$ cat src/rtl/if_axi_bridge_pkg.sv
// Shared definitions for the fetch-bus to AXI4 read bridge and its helpers:
// AXI burst/response/size encodings, bridge state encoding, size mask helper.
package if_axi_bridge_pkg;

  localparam logic [1:0] AXI_BURST_INCR  = 2'b01;

  localparam logic [1:0] AXI_RESP_OKAY   = 2'b00;
  localparam logic [1:0] AXI_RESP_EXOKAY = 2'b01;
  localparam logic [1:0] AXI_RESP_SLVERR = 2'b10;
  localparam logic [1:0] AXI_RESP_DECERR = 2'b11;

  localparam logic [1:0] AXI_SIZE_B      = 2'd0;
  localparam logic [1:0] AXI_SIZE_H      = 2'd1;
  localparam logic [1:0] AXI_SIZE_W      = 2'd2;
  localparam logic [1:0] AXI_SIZE_D      = 2'd3;

  typedef enum logic [2:0] {
    ST_IDLE  = 3'd0,
    ST_AR    = 3'd1,
    ST_R     = 3'd2,
    ST_DONE  = 3'd3,
    ST_DRAIN = 3'd4
  } bridge_state_e;

  // Keep-mask for a right-justified value of the given transfer size.
  function automatic logic [63:0] size_mask(input logic [1:0] size);
    logic [63:0] mask;
    case (size)
      AXI_SIZE_B: mask = 64'h0000_0000_0000_00FF;
      AXI_SIZE_H: mask = 64'h0000_0000_0000_FFFF;
      AXI_SIZE_W: mask = 64'h0000_0000_FFFF_FFFF;
      AXI_SIZE_D: mask = 64'hFFFF_FFFF_FFFF_FFFF;
      default:    mask = 64'hFFFF_FFFF_FFFF_FFFF;
    endcase
    return mask;
  endfunction

endpackage

$ cat src/rtl/if_data_align.sv
// Combinational read-data aligner: shifts the addressed bytes of a 64-bit
// beat down to bit 0 and zero-extends to the requested size.
// Shared between the fetch bridge and the LSU bridge.
module if_data_align
  import if_axi_bridge_pkg::*;
(
  input  logic [63:0] r_data,
  input  logic [2:0]  addr_lo,
  input  logic [1:0]  size,
  output logic [63:0] data
);

  logic [63:0] shifted_s;

  // Byte-lane shift by the low address bits, then trim to the transfer size.
  always_comb begin
    shifted_s = r_data >> {addr_lo, 3'b000};
    data      = shifted_s & size_mask(size);
  end

endmodule

$ cat src/rtl/if_axi_bridge.sv
// if_axi_bridge: converts single fetch requests into single-beat AXI4 reads.
// Only one transaction is ever outstanding, so rid filtering against AXI_ID
// is enough to pair beats with requests.
// Optional macro IF_AXI_BRIDGE_TIMEOUT_EN adds a watchdog that completes a
// stuck request with DECERR and then drains the late beat in ST_DRAIN.
module if_axi_bridge
  import if_axi_bridge_pkg::*;
#(
  parameter int AXI_ADDR_W = 64,
  parameter int AXI_DATA_W = 64,
  parameter int AXI_ID_W   = 4,
  parameter int AXI_ID     = 0,
  parameter int TIMEOUT    = 1024
) (
  input  logic                  clock,
  input  logic                  reset,
  input  logic                  if_valid,
  output logic                  if_ready,
  input  logic [63:0]           if_addr,
  input  logic [1:0]            if_size,
  output logic [63:0]           if_data_read,
  output logic [1:0]            if_resp,
  output logic                  axi_ar_valid,
  input  logic                  axi_ar_ready,
  output logic [AXI_ADDR_W-1:0] axi_ar_addr,
  output logic [AXI_ID_W-1:0]   axi_ar_id,
  output logic [7:0]            axi_ar_len,
  output logic [2:0]            axi_ar_size,
  output logic [1:0]            axi_ar_burst,
  input  logic                  axi_r_valid,
  output logic                  axi_r_ready,
  input  logic [AXI_DATA_W-1:0] axi_r_data,
  input  logic [1:0]            axi_r_resp,
  input  logic                  axi_r_last,
  input  logic [AXI_ID_W-1:0]   axi_r_id
);

  localparam logic [AXI_ID_W-1:0] ID_C      = AXI_ID_W'(AXI_ID);
  localparam logic [15:0]         TIMEOUT_C = 16'(TIMEOUT);

  bridge_state_e         state_r;
  logic [AXI_ADDR_W-1:0] addr_r;
  logic [1:0]            size_r;
  logic [63:0]           aligned_s;
  logic                  rid_match_s;
  logic                  unused_s;

  // AR fields come straight from the request latches, so they cannot move
  // while axi_ar_valid is high.
  assign axi_ar_addr  = addr_r;
  assign axi_ar_id    = ID_C;
  assign axi_ar_len   = 8'd0;
  assign axi_ar_size  = {1'b0, size_r};
  assign axi_ar_burst = AXI_BURST_INCR;

  if_data_align u_align (
    .r_data  (axi_r_data[63:0]),
    .addr_lo (addr_r[2:0]),
    .size    (size_r),
    .data    (aligned_s)
  );

`ifdef IF_AXI_BRIDGE_TIMEOUT_EN
  logic [15:0] cnt_r;
  logic [15:0] cnt_next_s;
  logic        tmo_s;
  logic        drain_r;
  logic        ar_tmo_r;

  // Watchdog compare and saturating increment.
  always_comb begin
    tmo_s      = (cnt_r >= (TIMEOUT_C - 16'd1));
    cnt_next_s = 16'd0;
    if (cnt_r == 16'hFFFF) begin
      cnt_next_s = cnt_r;
    end else begin
      cnt_next_s = cnt_r + 16'd1;
    end
  end

  // r_last is meaningless for len=0 transfers.
  assign unused_s = axi_r_last;
`else
  // r_last is meaningless for len=0 transfers; no watchdog in this build.
  assign unused_s = axi_r_last ^ TIMEOUT_C[0];
`endif

  assign rid_match_s = axi_r_valid && (axi_r_id == ID_C);

  // Bridge FSM with all handshake and completion outputs registered.
  always_ff @(posedge clock) begin
    if (!reset) begin
      state_r      <= ST_IDLE;
      addr_r       <= '0;
      size_r       <= 2'd0;
      axi_ar_valid <= 1'b0;
      axi_r_ready  <= 1'b0;
      if_ready     <= 1'b0;
      if_data_read <= 64'd0;
      if_resp      <= AXI_RESP_OKAY;
`ifdef IF_AXI_BRIDGE_TIMEOUT_EN
      cnt_r        <= 16'd0;
      drain_r      <= 1'b0;
      ar_tmo_r     <= 1'b0;
`endif
    end else begin
      case (state_r)
        ST_IDLE: begin
          if_ready <= 1'b0;
          if (if_valid) begin
            addr_r       <= if_addr[AXI_ADDR_W-1:0];
            size_r       <= if_size;
            axi_ar_valid <= 1'b1;
            state_r      <= ST_AR;
`ifdef IF_AXI_BRIDGE_TIMEOUT_EN
            cnt_r        <= 16'd0;
            drain_r      <= 1'b0;
            ar_tmo_r     <= 1'b0;
`endif
          end else begin
            state_r <= ST_IDLE;
          end
        end
        ST_AR: begin
`ifdef IF_AXI_BRIDGE_TIMEOUT_EN
          cnt_r <= cnt_next_s;
          if (axi_ar_ready) begin
            axi_ar_valid <= 1'b0;
            if (ar_tmo_r) begin
              // Address already abandoned: report DECERR, then drain the beat.
              if_ready     <= 1'b1;
              if_data_read <= 64'd0;
              if_resp      <= AXI_RESP_DECERR;
              drain_r      <= 1'b1;
              state_r      <= ST_DONE;
            end else begin
              axi_r_ready <= 1'b1;
              state_r     <= ST_R;
            end
          end else if (tmo_s) begin
            // AXI forbids withdrawing valid, so keep waiting for ar_ready.
            ar_tmo_r <= 1'b1;
          end else begin
            state_r <= ST_AR;
          end
`else
          if (axi_ar_ready) begin
            axi_ar_valid <= 1'b0;
            axi_r_ready  <= 1'b1;
            state_r      <= ST_R;
          end else begin
            state_r <= ST_AR;
          end
`endif
        end
        ST_R: begin
`ifdef IF_AXI_BRIDGE_TIMEOUT_EN
          cnt_r <= cnt_next_s;
`endif
          if (rid_match_s) begin
            axi_r_ready  <= 1'b0;
            if_ready     <= 1'b1;
            if_data_read <= aligned_s;
            if_resp      <= axi_r_resp;
            state_r      <= ST_DONE;
          end
`ifdef IF_AXI_BRIDGE_TIMEOUT_EN
          else if (tmo_s) begin
            axi_r_ready  <= 1'b0;
            if_ready     <= 1'b1;
            if_data_read <= 64'd0;
            if_resp      <= AXI_RESP_DECERR;
            drain_r      <= 1'b1;
            state_r      <= ST_DONE;
          end
`endif
          else begin
            // Foreign-ID beats are consumed (r_ready high) and dropped.
            state_r <= ST_R;
          end
        end
        ST_DONE: begin
          if_ready <= 1'b0;
`ifdef IF_AXI_BRIDGE_TIMEOUT_EN
          if (drain_r) begin
            axi_r_ready <= 1'b1;
            state_r     <= ST_DRAIN;
          end else begin
            state_r <= ST_IDLE;
          end
`else
          state_r <= ST_IDLE;
`endif
        end
`ifdef IF_AXI_BRIDGE_TIMEOUT_EN
        ST_DRAIN: begin
          if (rid_match_s) begin
            axi_r_ready <= 1'b0;
            drain_r     <= 1'b0;
            state_r     <= ST_IDLE;
          end else begin
            state_r <= ST_DRAIN;
          end
        end
`endif
        default: begin
          axi_ar_valid <= 1'b0;
          axi_r_ready  <= 1'b0;
          if_ready     <= 1'b0;
          state_r      <= ST_IDLE;
        end
      endcase
    end
  end

endmodule
$ cat config.mk
export PLATFORM = ihp-sg13g2
export DESIGN_NAME = if_axi_bridge
export DESIGN_NICKNAME = d
export VERILOG_FILES = /design/src/rtl/if_axi_bridge_pkg.sv /design/src/rtl/if_data_align.sv /design/src/rtl/if_axi_bridge.sv
export SDC_FILE = /design/constraint.sdc
export NUM_CORES = 1
export LEC_CHECK = 0
export BUFFER_PORTS_ARGS = -buffer_cell sg13g2_buf_4
export CORE_ASPECT_RATIO = 1.25
export CORE_MARGIN = 20
export CORE_UTILIZATION = 35
export DETAILED_ROUTE_END_ITERATION = 12
export GPL_TIMING_DRIVEN = 0
export PLACE_DENSITY = 0.56
export SYNTH_ARGS = -nofsm -noshare
export SYNTH_HDL_FRONTEND = slang
export SYNTH_SLANG_ARGS = --single-unit
export TNS_END_PERCENT = 50
$ cat constraint.sdc
create_clock -name clock -period 2.1 [get_ports clock]
set_clock_uncertainty 0.1 [all_clocks]
set_input_delay 0.42 -clock clock [delete_from_list [all_inputs] [get_ports clock]]
set_output_delay 0.42 -clock clock [all_outputs]
set_load 0.03 [all_outputs]
; Yosys cells after proc, flatten, opt, wreduce, memory -nomap -nowiden
; Cells that the tools add are included.
[word_totals]
out_inout_bits = 150
regBits = 138
input_bits = 142
elab_cells = 46
[classes]
mux = 13
bitwise = 4
n_reduce_logical = 11
n_eq_ne = 9
shift = 1
[ops]
columns = op, count
row1 = $pmux 64 s4, 1
row2 = $and 64x64->64, 1
row3 = $shr 64x6->64, 1
row4 = $pmux 3 s3, 1
row5 = $mux 1, 7
row6 = $eq 3x2->1 const B, 2
row7 = $ne 2x2->1 const B, 3
row8 = $pmux 1 s3, 2
row9 = $reduce_and 2->1, 3
row10 = $reduce_and 3->1, 2
row11 = $eq 2x2->1 const B, 2
row12 = $logic_not 4->1, 1
row13 = $reduce_or 2->1, 2
row14 = $eq 3x1->1 const B, 1
row15 = $logic_not 3->1, 1
row16 = $not 1->1, 3
row17 = $eq 2x1->1 const B, 1
row18 = $logic_not 2->1, 1
row19 = $mux 2, 1
row20 = $pmux 1 s2, 1
row21 = $logic_and 1x1->1, 1

; Logic depth before layout (Yosys ltp)
; Gate-level depths: netlist of run 1.
[logic_depth]
ltp_word = 4
mapped_depth = 7
mapped_depth_nobuf = 4

; By module
; From an unflattened synthesis of run 1, not the netlist that was laid out.
[unflattened]
hier_cells = 932
hier_area_um2 = 15736.3
[by_module_without_submodules]
columns = module, seq_area_each_um2, instances, cells_each, area_each_um2
row1 = if_axi_bridge, 6711.5, 1, 634, 12031.2
row2 = if_data_align, 0.0, 1, 298, 3705.0

; Worst setup path after synthesis of run 1
; Ideal clock, no wire load.
[synth_path]
kind = in2reg
startpoint = in axi_r_id[3]
endpoint = reg if_data_read[42]
n_path_buf = 2
required_ns = 1.871
arrival_ns = 1.146
slack_ns = 0.725
setup_ns = 0.129
stages = 6
cell_sequence = or3_1 > nor4_2 > nand3_1 > buf_4 > buf_16 > o21ai_1
[synth_between]
elab_chain_len = 3
[synth_lines]
columns = element, line
row1 = "start, declared", if_axi_bridge.sv:35  ; input logic [AXI_ID_W-1:0] axi_r_id
row2 = $logic_not 4->1, if_axi_bridge.sv:88  ; assign rid_match_s = axi_r_valid && (axi_r_id == ID_C);
row3 = $logic_and 1x1->1, if_axi_bridge.sv:88
row4 = $reduce_and 2->1 (no line), -
row5 = "end signal, assigned", if_axi_bridge.sv:163  ; if_data_read <= aligned_s;
row6 = "end, declared", if_axi_bridge.sv:21  ; output logic [63:0] if_data_read,
; No other way between the ends.
; A chain may end at the register's enable or synchronous reset.

; Worst setup path in the final report of run 1
[layout_path]
startpoint = reg state_r[0]
endpoint = reg if_data_read[51]
[layout_between]
elab_chain_len = 2
[layout_lines]
columns = element, line
row1 = "start, declared", if_axi_bridge.sv:41  ; bridge_state_e state_r;
row2 = "start signal, assigned", if_axi_bridge.sv:93  ; state_r <= ST_IDLE;
row3 = "start signal, assigned", if_axi_bridge.sv:114  ; state_r <= ST_AR;
row4 = "start signal, assigned", if_axi_bridge.sv:121  ; state_r <= ST_IDLE;
row5 = $eq 3x2->1, if_axi_bridge.sv:107  ; case (state_r)
row6 = $reduce_and 2->1 (no line), -
; No other way between the ends.

==> impl.org, run 1 <==
** Power and ir drop
- Internal power consumption :: 6.34 mW
- Power share of the clock group :: 0.411
- Peak ir drop on the vdd network :: 8440 µV
- The analysis attributes to net switching a power of 1.57 mW.
- Power spread over the standard cell area amounts to 380 mW/mm².
- In this run the static leakage power is 1220 nW.
- Switching share of power :: 0.199
- Of the total power, combinational logic draws 0.124.
- Flop pwr share :: 0.465

** Floorplanning
- After floorplanning, the core was sized to cover 0.0380 mm².
- The flow inserted 0 tap cells.
- For this configuration, the core starts out at a cell density of 0.360.
- Core Rows :: 57
- The floorplan step set the die width to 217 µm.
- The die covers 0.0566 mm².
- I/O pin count :: 292
- Die extent in y :: 261 µm

** Global routing
- Remaining global-route overflow :: 0
- Initial antenna violation count :: 0
- Entering global routing, the biggest net connects 17 pins.
- The first global-routing pass estimated 67.7 mm of wire.
- Total global-route track usage :: 0.111
- The via count of the first global-routing pass was 8287.

** Critical path
- STA puts the critical path data required time at 2240 ps.
- Count of cells along the worst register-to-register path :: 10
- CP Capture Type :: flop
- Startpoint kind of the worst setup timing path :: flop
- CP Max Fanout :: 8
- Critical path arrival :: 2110 ps
- Category of the critical setup timing path :: reg -> reg

** Routing
- Number of violations reported at the end of detailed-routing iteration 0 :: 425
- Antenna-violating nets left :: 0
- DR vias :: 7945
- Post-detailed-route wirelength per cell :: 34.6 µm
- Number of optimization iterations in the first detailed-route pass :: 5
- For this block, the routed nets add up to 47.6 mm of wire.
- After detailed routing, the number of remaining DRC violations is 0.
- Mean number of vias per cell :: 5.78

** STA
- Setup total negative slack :: 0 ps
- After layout, the minimum clock period comes to 1960 ps.
- The worst path meets setup with 137 ps of slack.
- Setup violations remaining at the end of the flow were counted as 0.
- For this run, the top clock speed supported by timing is 509 MHz.
- Number of max-fanout violations in the final report :: 1
- Final Hold Violating Endpoints :: 0
- Unrepaired setup endpoints after global routing :: no
- The final-report max-slew violation count came to 0.
- In this run the tightest slew margin relative to its limit is 0.853.
- Share of the clock period used by the worst path after layout :: 0.935
- For the pin with the worst max-slew slack, the measured transition is 368 ps.

** Cells and area
- Net total in the final layout :: 1509
- From synthesis to final layout, the design area changed by 52.2%.
- Final Util :: 0.548
- Excluding fillers, the count of instances in the completed layout stands at 1374.
- Fraction of layout instances using a drive strength above 1 :: 0.262
- Commonest non-fill, non-tap cell in the layout :: sg13g2_buf_4
- Layout Cell Area excl Fill :: 0.0208 mm²
- Most frequent cells in the layout :: sg13g2_buf_4, sg13g2_tiehi, sg13g2_dfrbpq_1, sg13g2_buf_1, sg13g2_a21oi_1
- Ant diodes :: 0

** Hold path
- Hold Path Cell Cnt :: 3
- The tightest min-delay check is of the in -> reg type.

** Placed design
- Port Buffer Count :: 275
- Prior to clock tree synthesis, the placed netlist has a worst setup slack of 48.7 ps.
- GP Congestion :: 0.622
- After legalization and detailed placement, the total HPWL measured 39.8 mm.
- In this run the cell area measured after placement is 0.0193 mm².
- Instance count after placement with tap cells included :: 1315

** Clock network
- Number of hold buffers added after cts :: 0
- Htree depth :: 5
- Clock tree from TritonCTS :: built
- Post-CTS repair changed the size of 0 cells.
- CTS placed an instance of sg13g2_buf_8 at the clock tree root.
- Clock tree synthesis inserted a total of 49 buffers.
- Largest buffer count on any clock path :: 3
- Clk slew on worst S/H paths :: 30 ps
- Clock tree sinks :: 137
- Insertion delay of the later-clocked pin in the worst-skew pair :: 370 ps

** Status
- Outcome :: finished, violations left
- The checks that failed: max-fanout violations.

** Logic synthesis
- The cell count after synthesis came out at 821.
- Count of synthesis-stage warnings from yosys :: 1
- Of the synthesized area, sequential elements account for 0.491.
- Dividing the synthesized area by the synthesized cell count gives 16.7 µm².
- Synth Cell Area :: 0.0137 mm²
- Number of distinct library cell variants in the gate-level netlist after synthesis :: 34
- Counting flops and latches in the post-synthesis netlist gives 137.

** Flow run
- Max-cap violations in this run came to 0.
-- path summary, 6_finish.rpt --
path / start / end / slack [ps]
min reg2reg: if_data_read[12] / if_data_read[12] / 190
max reg2reg: state_r[0] / if_data_read[51] / 140
min: if_addr[27] / axi_ar_addr[27] / 120
max: state_r[0] / if_data_read[51] / 140
-- timing repair --
item / 4_1_cts / 5_1_grt
setup endpoints to repair: 0 / 2
hold endpoints to repair: 0 / 0
setup buffers: 0 / 1
-- cells in the mapped netlist (all sizes together) --
cell,n,area (µm²)
nand2,105,766
or2,1,9.07
o21ai,113,1030
dfrbpq,137,6710
nor2,11,83.5
mux2,42,762
a221oi,15,218
a21o,9,114
nand4,1,10.9
and2,4,36.3
xor2,1,14.5
nand3,50,454
nor2b,2,18.1
buf,95,869
or3,2,25.4
or4,1,14.5
mux4,15,572
inv,23,125
tielo,1,7.26
nor3,1,16.3
and3,1,12.7
nand2b,38,350
a21oi,130,1180
tiehi,1,7.26
a22oi,8,86.8
nand3b,13,165
nor4,1,21.8
-- kinds of logic after synthesis --
kind of cell / after synthesis / share of synthesized area
buffers and inverters: 118 / 0.0727
muxes: 57 / 0.0975
other: 2 / 0.00106
DFF: 137 / 0.491
xor gates and xnor gates: 1 / 0.00106
and+or+nand+nor: 231 / 0.145
AOI/OAI and AO/OA: 275 / 0.192
-- per-layer routing --
layer,global-route usage,up-vias,wire [µm]
Metal1,-,3949,-
Metal2,0.266,3755,23500
Metal3,0.179,235,21900
Metal4,0.00932,6,2080
Metal5,0,-,46
-- stage by stage --
step                      total power, mW  hold slack (ps)
after detailed placement             4.67              183
after CTS                            7.94             85.9
after global routing                 8.15             83.9
after floorplan                      4.19              228
final                                7.91              117
after global placement               4.63              179
-- critical path: stages (launching register included) --
cell and delay, ps:
sg13g2_dfrbpq_1 200, sg13g2_buf_16 90, sg13g2_buf_1 180, sg13g2_nand2b_2 210, sg13g2_nor4_2 230, sg13g2_buf_8 140
sg13g2_buf_1 180, sg13g2_buf_8 120, sg13g2_buf_1 160, sg13g2_nand3_1 160, sg13g2_a21oi_1 100
-- registers in the layout, summed over array words and instances, names as in the netlist --
name          cells
axi_r_ready       1
if_resp           2
axi_ar_valid      1
state_r           2
axi_ar_addr      64
if_ready          1
if_data_read     64
size_r            2
-- final cells by class --
type	instances	area (µm²)
multi-input combinational	564	5950
clock buffer	49	1500
fill	2175	17100
buffer	95	869
inverter	23	125
clock inverter	9	49.0
sequential	137	6710
timing repair buffer	345	4500
tie	152	1100
-- power groups by stage --
stage                     Sequential [mW]  Combinational (mW)  Clock [mW]
after floorplan                      3.78               0.412           0
after global placement               3.71               0.924           0
after detailed placement             3.71               0.963           0
after CTS                            3.68               0.966        3.29
after global routing                 3.69                1.05        3.42
final                                3.68               0.978        3.25
Note: power is estimated with default switching activity, not from simulation.
==> run 2: changes to the inputs <==
--- a/config.mk
+++ b/config.mk
@@ -5,12 +5,14 @@
 export SDC_FILE = /design/constraint.sdc
 export NUM_CORES = 1
 export LEC_CHECK = 0
+export ABC_AREA = 1
 export BUFFER_PORTS_ARGS = -buffer_cell sg13g2_buf_4
 export CORE_ASPECT_RATIO = 1.25
 export CORE_MARGIN = 20
 export CORE_UTILIZATION = 35
 export DETAILED_ROUTE_END_ITERATION = 12
 export GPL_TIMING_DRIVEN = 0
+export MAX_ROUTING_LAYER = Metal4
 export PLACE_DENSITY = 0.56
 export SYNTH_ARGS = -nofsm -noshare
 export SYNTH_HDL_FRONTEND = slang
==> constraint.sdc (replaced) <==
create_clock -name clock -period 2.55 [get_ports clock]
set_clock_uncertainty 0.1 [all_clocks]
set_input_delay 0.51 -clock clock [delete_from_list [all_inputs] [get_ports clock]]
set_output_delay 0.51 -clock clock [all_outputs]
set_load 0.03 [all_outputs]
==> run 2 against run 1 <==
The flow still finishes with violations (max-fanout violations); first-iteration DRC count grew 23%; routed wire length up 5.8%; sequential share of layout area shrank 0.44 points; critical endpoint is now if_data_read[30].
==> impl.org, run 2 <==
** Routing
- DR vias :: 8587
- Number of violations reported at the end of detailed-routing iteration 0 :: 523
- In this run the remaining antenna-violating nets after routing total 0.
- Mean number of vias per cell :: 5.49
- Dividing the detail-routed wire length by the instance count gives 32.2 µm.
- The first TritonRoute pass finished after 5 iterations.
- Drt drc :: 0
- Routed Wire Length :: 50.3 mm

** Critical path
- The worst setup path is of the reg -> reg kind.
- CP Max Fanout :: 8
- The worst setup path is launched from a flop.
- CP required :: 2680 ps
- In this run the critical register-to-register path is launched from axi_ar_addr[0].
- The worst setup path is captured at a flop.
- Critical path arrival :: 2250 ps
- Setup crit end :: if_data_read[30]
- For flop-to-flop paths, the worst setup slack is 430 ps.
- In this run the worst setup path begins at axi_ar_addr[0].
- In this run the critical register-to-register path is captured at if_data_read[30].
- Counting cells, the worst reg-to-reg path comes to 11.

** Cells and area
- In the layout the commonest cells are sg13g2_buf_4, sg13g2_nand2_1, sg13g2_a21oi_1, sg13g2_tiehi, sg13g2_dfrbpq_1.
- Layout-stage area growth over the synthesis result :: 51.2%
- The net count of the finished layout is 1700.
- Of the cells placed in the final design, the portion with a size suffix greater than 1 is 0.243.
- The repair_antennas step left the layout with diodes totalling 0.
- Final Util :: 0.541
- The library cell used most frequently in the layout, excluding fill and tap cells, is sg13g2_buf_4.

** Floorplanning
- The floorplan has 58 rows.
- Core Footprint :: 0.0390 mm²
- Initial Util :: 0.357
- In this run the horizontal extent of the chip is 219 µm.
- Tap insertion was completed with 0 tapcells.
- For this design the top-level I/O count stands at 292.
- The floorplan step defined a die boundary enclosing 0.0576 mm².
- Die extent in y :: 263 µm

** Clock network
- Post_cts resized :: 0
- At the later pin of the worst-skew pair, clock insertion delay measures 370 ps.
- The H-tree was split into 5 levels.
- Clock tree sinks :: 137
- Post-CTS setup-driven buffer insertion count :: 0
- Clock buffers created by TritonCTS :: 49
- Library cell used as clock root buffer :: sg13g2_buf_8
- Number of hold buffers added after cts :: 0
- Clock tree from TritonCTS :: built
- Largest buffer count on any clock path :: 3
- After clock tree synthesis, the clock-pin slew on the worst setup and hold paths is 30 ps.

** Logic synthesis
- For this run, the register share of the synthesized area comes to 0.481.
- Cell with the most instances after synthesis :: sg13g2_nand2_1
- Averaged over all synthesized cells, the footprint is 13.8 µm².
- Synth Cell Area :: 0.0140 mm²
- Flip-flop and latch count after synthesis :: 137
- Of the post-synthesis cell area, the dominant cell type holds 0.481.
- For this run, the number of Yosys warnings is 1.
- Synth area leader :: sg13g2_dfrbpq_1
- In the synthesized netlist, the cells that appear most often are sg13g2_nand2_1, sg13g2_a21oi_1, sg13g2_dfrbpq_1, sg13g2_o21ai_1, sg13g2_inv_1.
- Among all flip-flop cells after synthesis, the most frequent one is sg13g2_dfrbpq_1.
- Number of distinct library cell variants in the gate-level netlist after synthesis :: 27
- By area the synthesized netlist is led by sg13g2_dfrbpq_1, sg13g2_nand2_1, sg13g2_a21oi_1.
- Gate Count Post-Synth :: 1010

** STA
- The final-report max-slew violation count came to 0.
- Min Tclk post-route :: 2120 ps
- Highest Clock Rate :: 473 MHz
- Max-slew headroom :: 0.871
- Unrepaired setup endpoints after global routing :: no
- Total setup violations reported at the end of the flow :: 0
- Transition time at the pin with the least slew margin :: 323 ps
- Number of max-fanout violations in the final report :: 1
- The number of endpoints with negative hold slack in the final report is 0.
- Setup total negative slack on the finished layout was measured at 0 ps.
- Dividing the final minimum period by the clock period gives 0.830.

** Global routing
- In the global route stage, overall resource usage came out at 0.160.
- The initial antenna violation count was 0.
- The first global-routing pass estimated 71.2 mm of wire.
- Summed over all layers, the global routing overflow is 0.
- Entering global routing, the biggest net connects 17 pins.
- Number of global-route vias before repair :: 8808

** Status
- Outcome :: finished, violations left
- The checks that failed: max-fanout violations.

** Placed design
- Input and output buffers added on the ports amount to 274.
- Detailed Place HPWL :: 41.9 mm
- Routability-driven placement finished with a final weighted congestion of 0.739.

** Power and ir drop
- VDD sags by at most 6060 µV.
- Static Leakage :: 1250 nW
- For this design the ratio of total power to cell area is 320 mW/mm².

** Flow run
- Maxcap violations :: 0

** Hold path
- The path class of the tightest hold or removal check is reg -> reg.
==> run 2: worst min-delay path by stage <==
stage | from | end | slack, ps | depth (start not counted)
2_1_floorplan | state_r[1] | state_r[0] | 200 | 1
3_3_place_gp | axi_ar_addr[21] | axi_ar_addr[21] | 180 | 2
3_5_place_dp | axi_ar_addr[53] | axi_ar_addr[53] | 180 | 2
4_1_cts | axi_ar_addr[11] | axi_ar_addr[11] | 190 | 2
5_1_grt | if_addr[53] | axi_ar_addr[53] | 180 | 3
6_report | axi_ar_addr[33] | axi_ar_addr[33] | 190 | 2
==> run 2: metrics by stage <==
stage / hold WS, ps / area, µm² / std cells / total power [mW] / setup slack (ps)
2_1_floorplan: 200 / 15000 / 1160 / 3.58 / 1200
3_3_place_gp: 178 / 19000 / 1434 / 4.00 / 852
3_5_place_dp: 180 / 19600 / 1507 / 4.05 / 428
4_1_cts: 188 / 21100 / 1565 / 6.76 / 411
5_1_grt: 182 / 21100 / 1565 / 6.96 / 246
6_report: 185 / 21100 / 1565 / 6.75 / 434
==> run 2: cells by family (layout without fill, tap and decap cells) <==
group | after synthesis | after routing | share of synthesized area
DFF | 137 | 137 | 0.481
AOI/OAI and AO/OA | 265 | 265 | 0.173
and+or+nand+nor | 411 | 411 | 0.233
buffers and inverters | 195 | 600 | 0.112
other | 2 | 152 | 0.00104
==> run 2: cell type report <==
| cell class | count | area, µm² |
|---|---|---|
| clock inverters | 9 | 49.0 |
| repair buffers | 347 | 4510 |
| flip-flops and latches | 137 | 6710 |
| multi-input cells | 676 | 5660 |
| fillers | 2355 | 17900 |
| inverters | 102 | 564 |
| plain buffers | 93 | 1000 |
| tie cells | 152 | 1100 |
| clock buffers | 49 | 1500 |
==> run 2: per-layer routing <==
metal	track usage	wire length, µm	vias up
Metal5	-	0	-
Metal4	0.00698	3220	0
Metal3	0.188	23500	331
Metal2	0.275	23600	3926
Metal1	-	-	4330
==> run 2: worst max-delay path, cell delays in order (launching register included) <==
cell and delay [ps]:
sg13g2_dfrbpq_1 250, sg13g2_buf_8 120, sg13g2_buf_1 150, sg13g2_buf_8 120, sg13g2_buf_1 190, sg13g2_buf_8 140, sg13g2_buf_1 200, sg13g2_nor3_1 330
sg13g2_inv_1 80, sg13g2_a21oi_1 100, sg13g2_nand2_1 100, sg13g2_a21oi_1 80
==> run 2: power by group <==
| part | switching [mW] | total, mW | internal [mW] |
|---|---|---|---|
| registers | 0.0360 | 3.07 | 3.03 |
| clock network | 0.833 | 2.70 | 1.87 |
| logic | 0.592 | 0.974 | 0.382 |
| total | 1.46 | 6.75 | 5.29 |
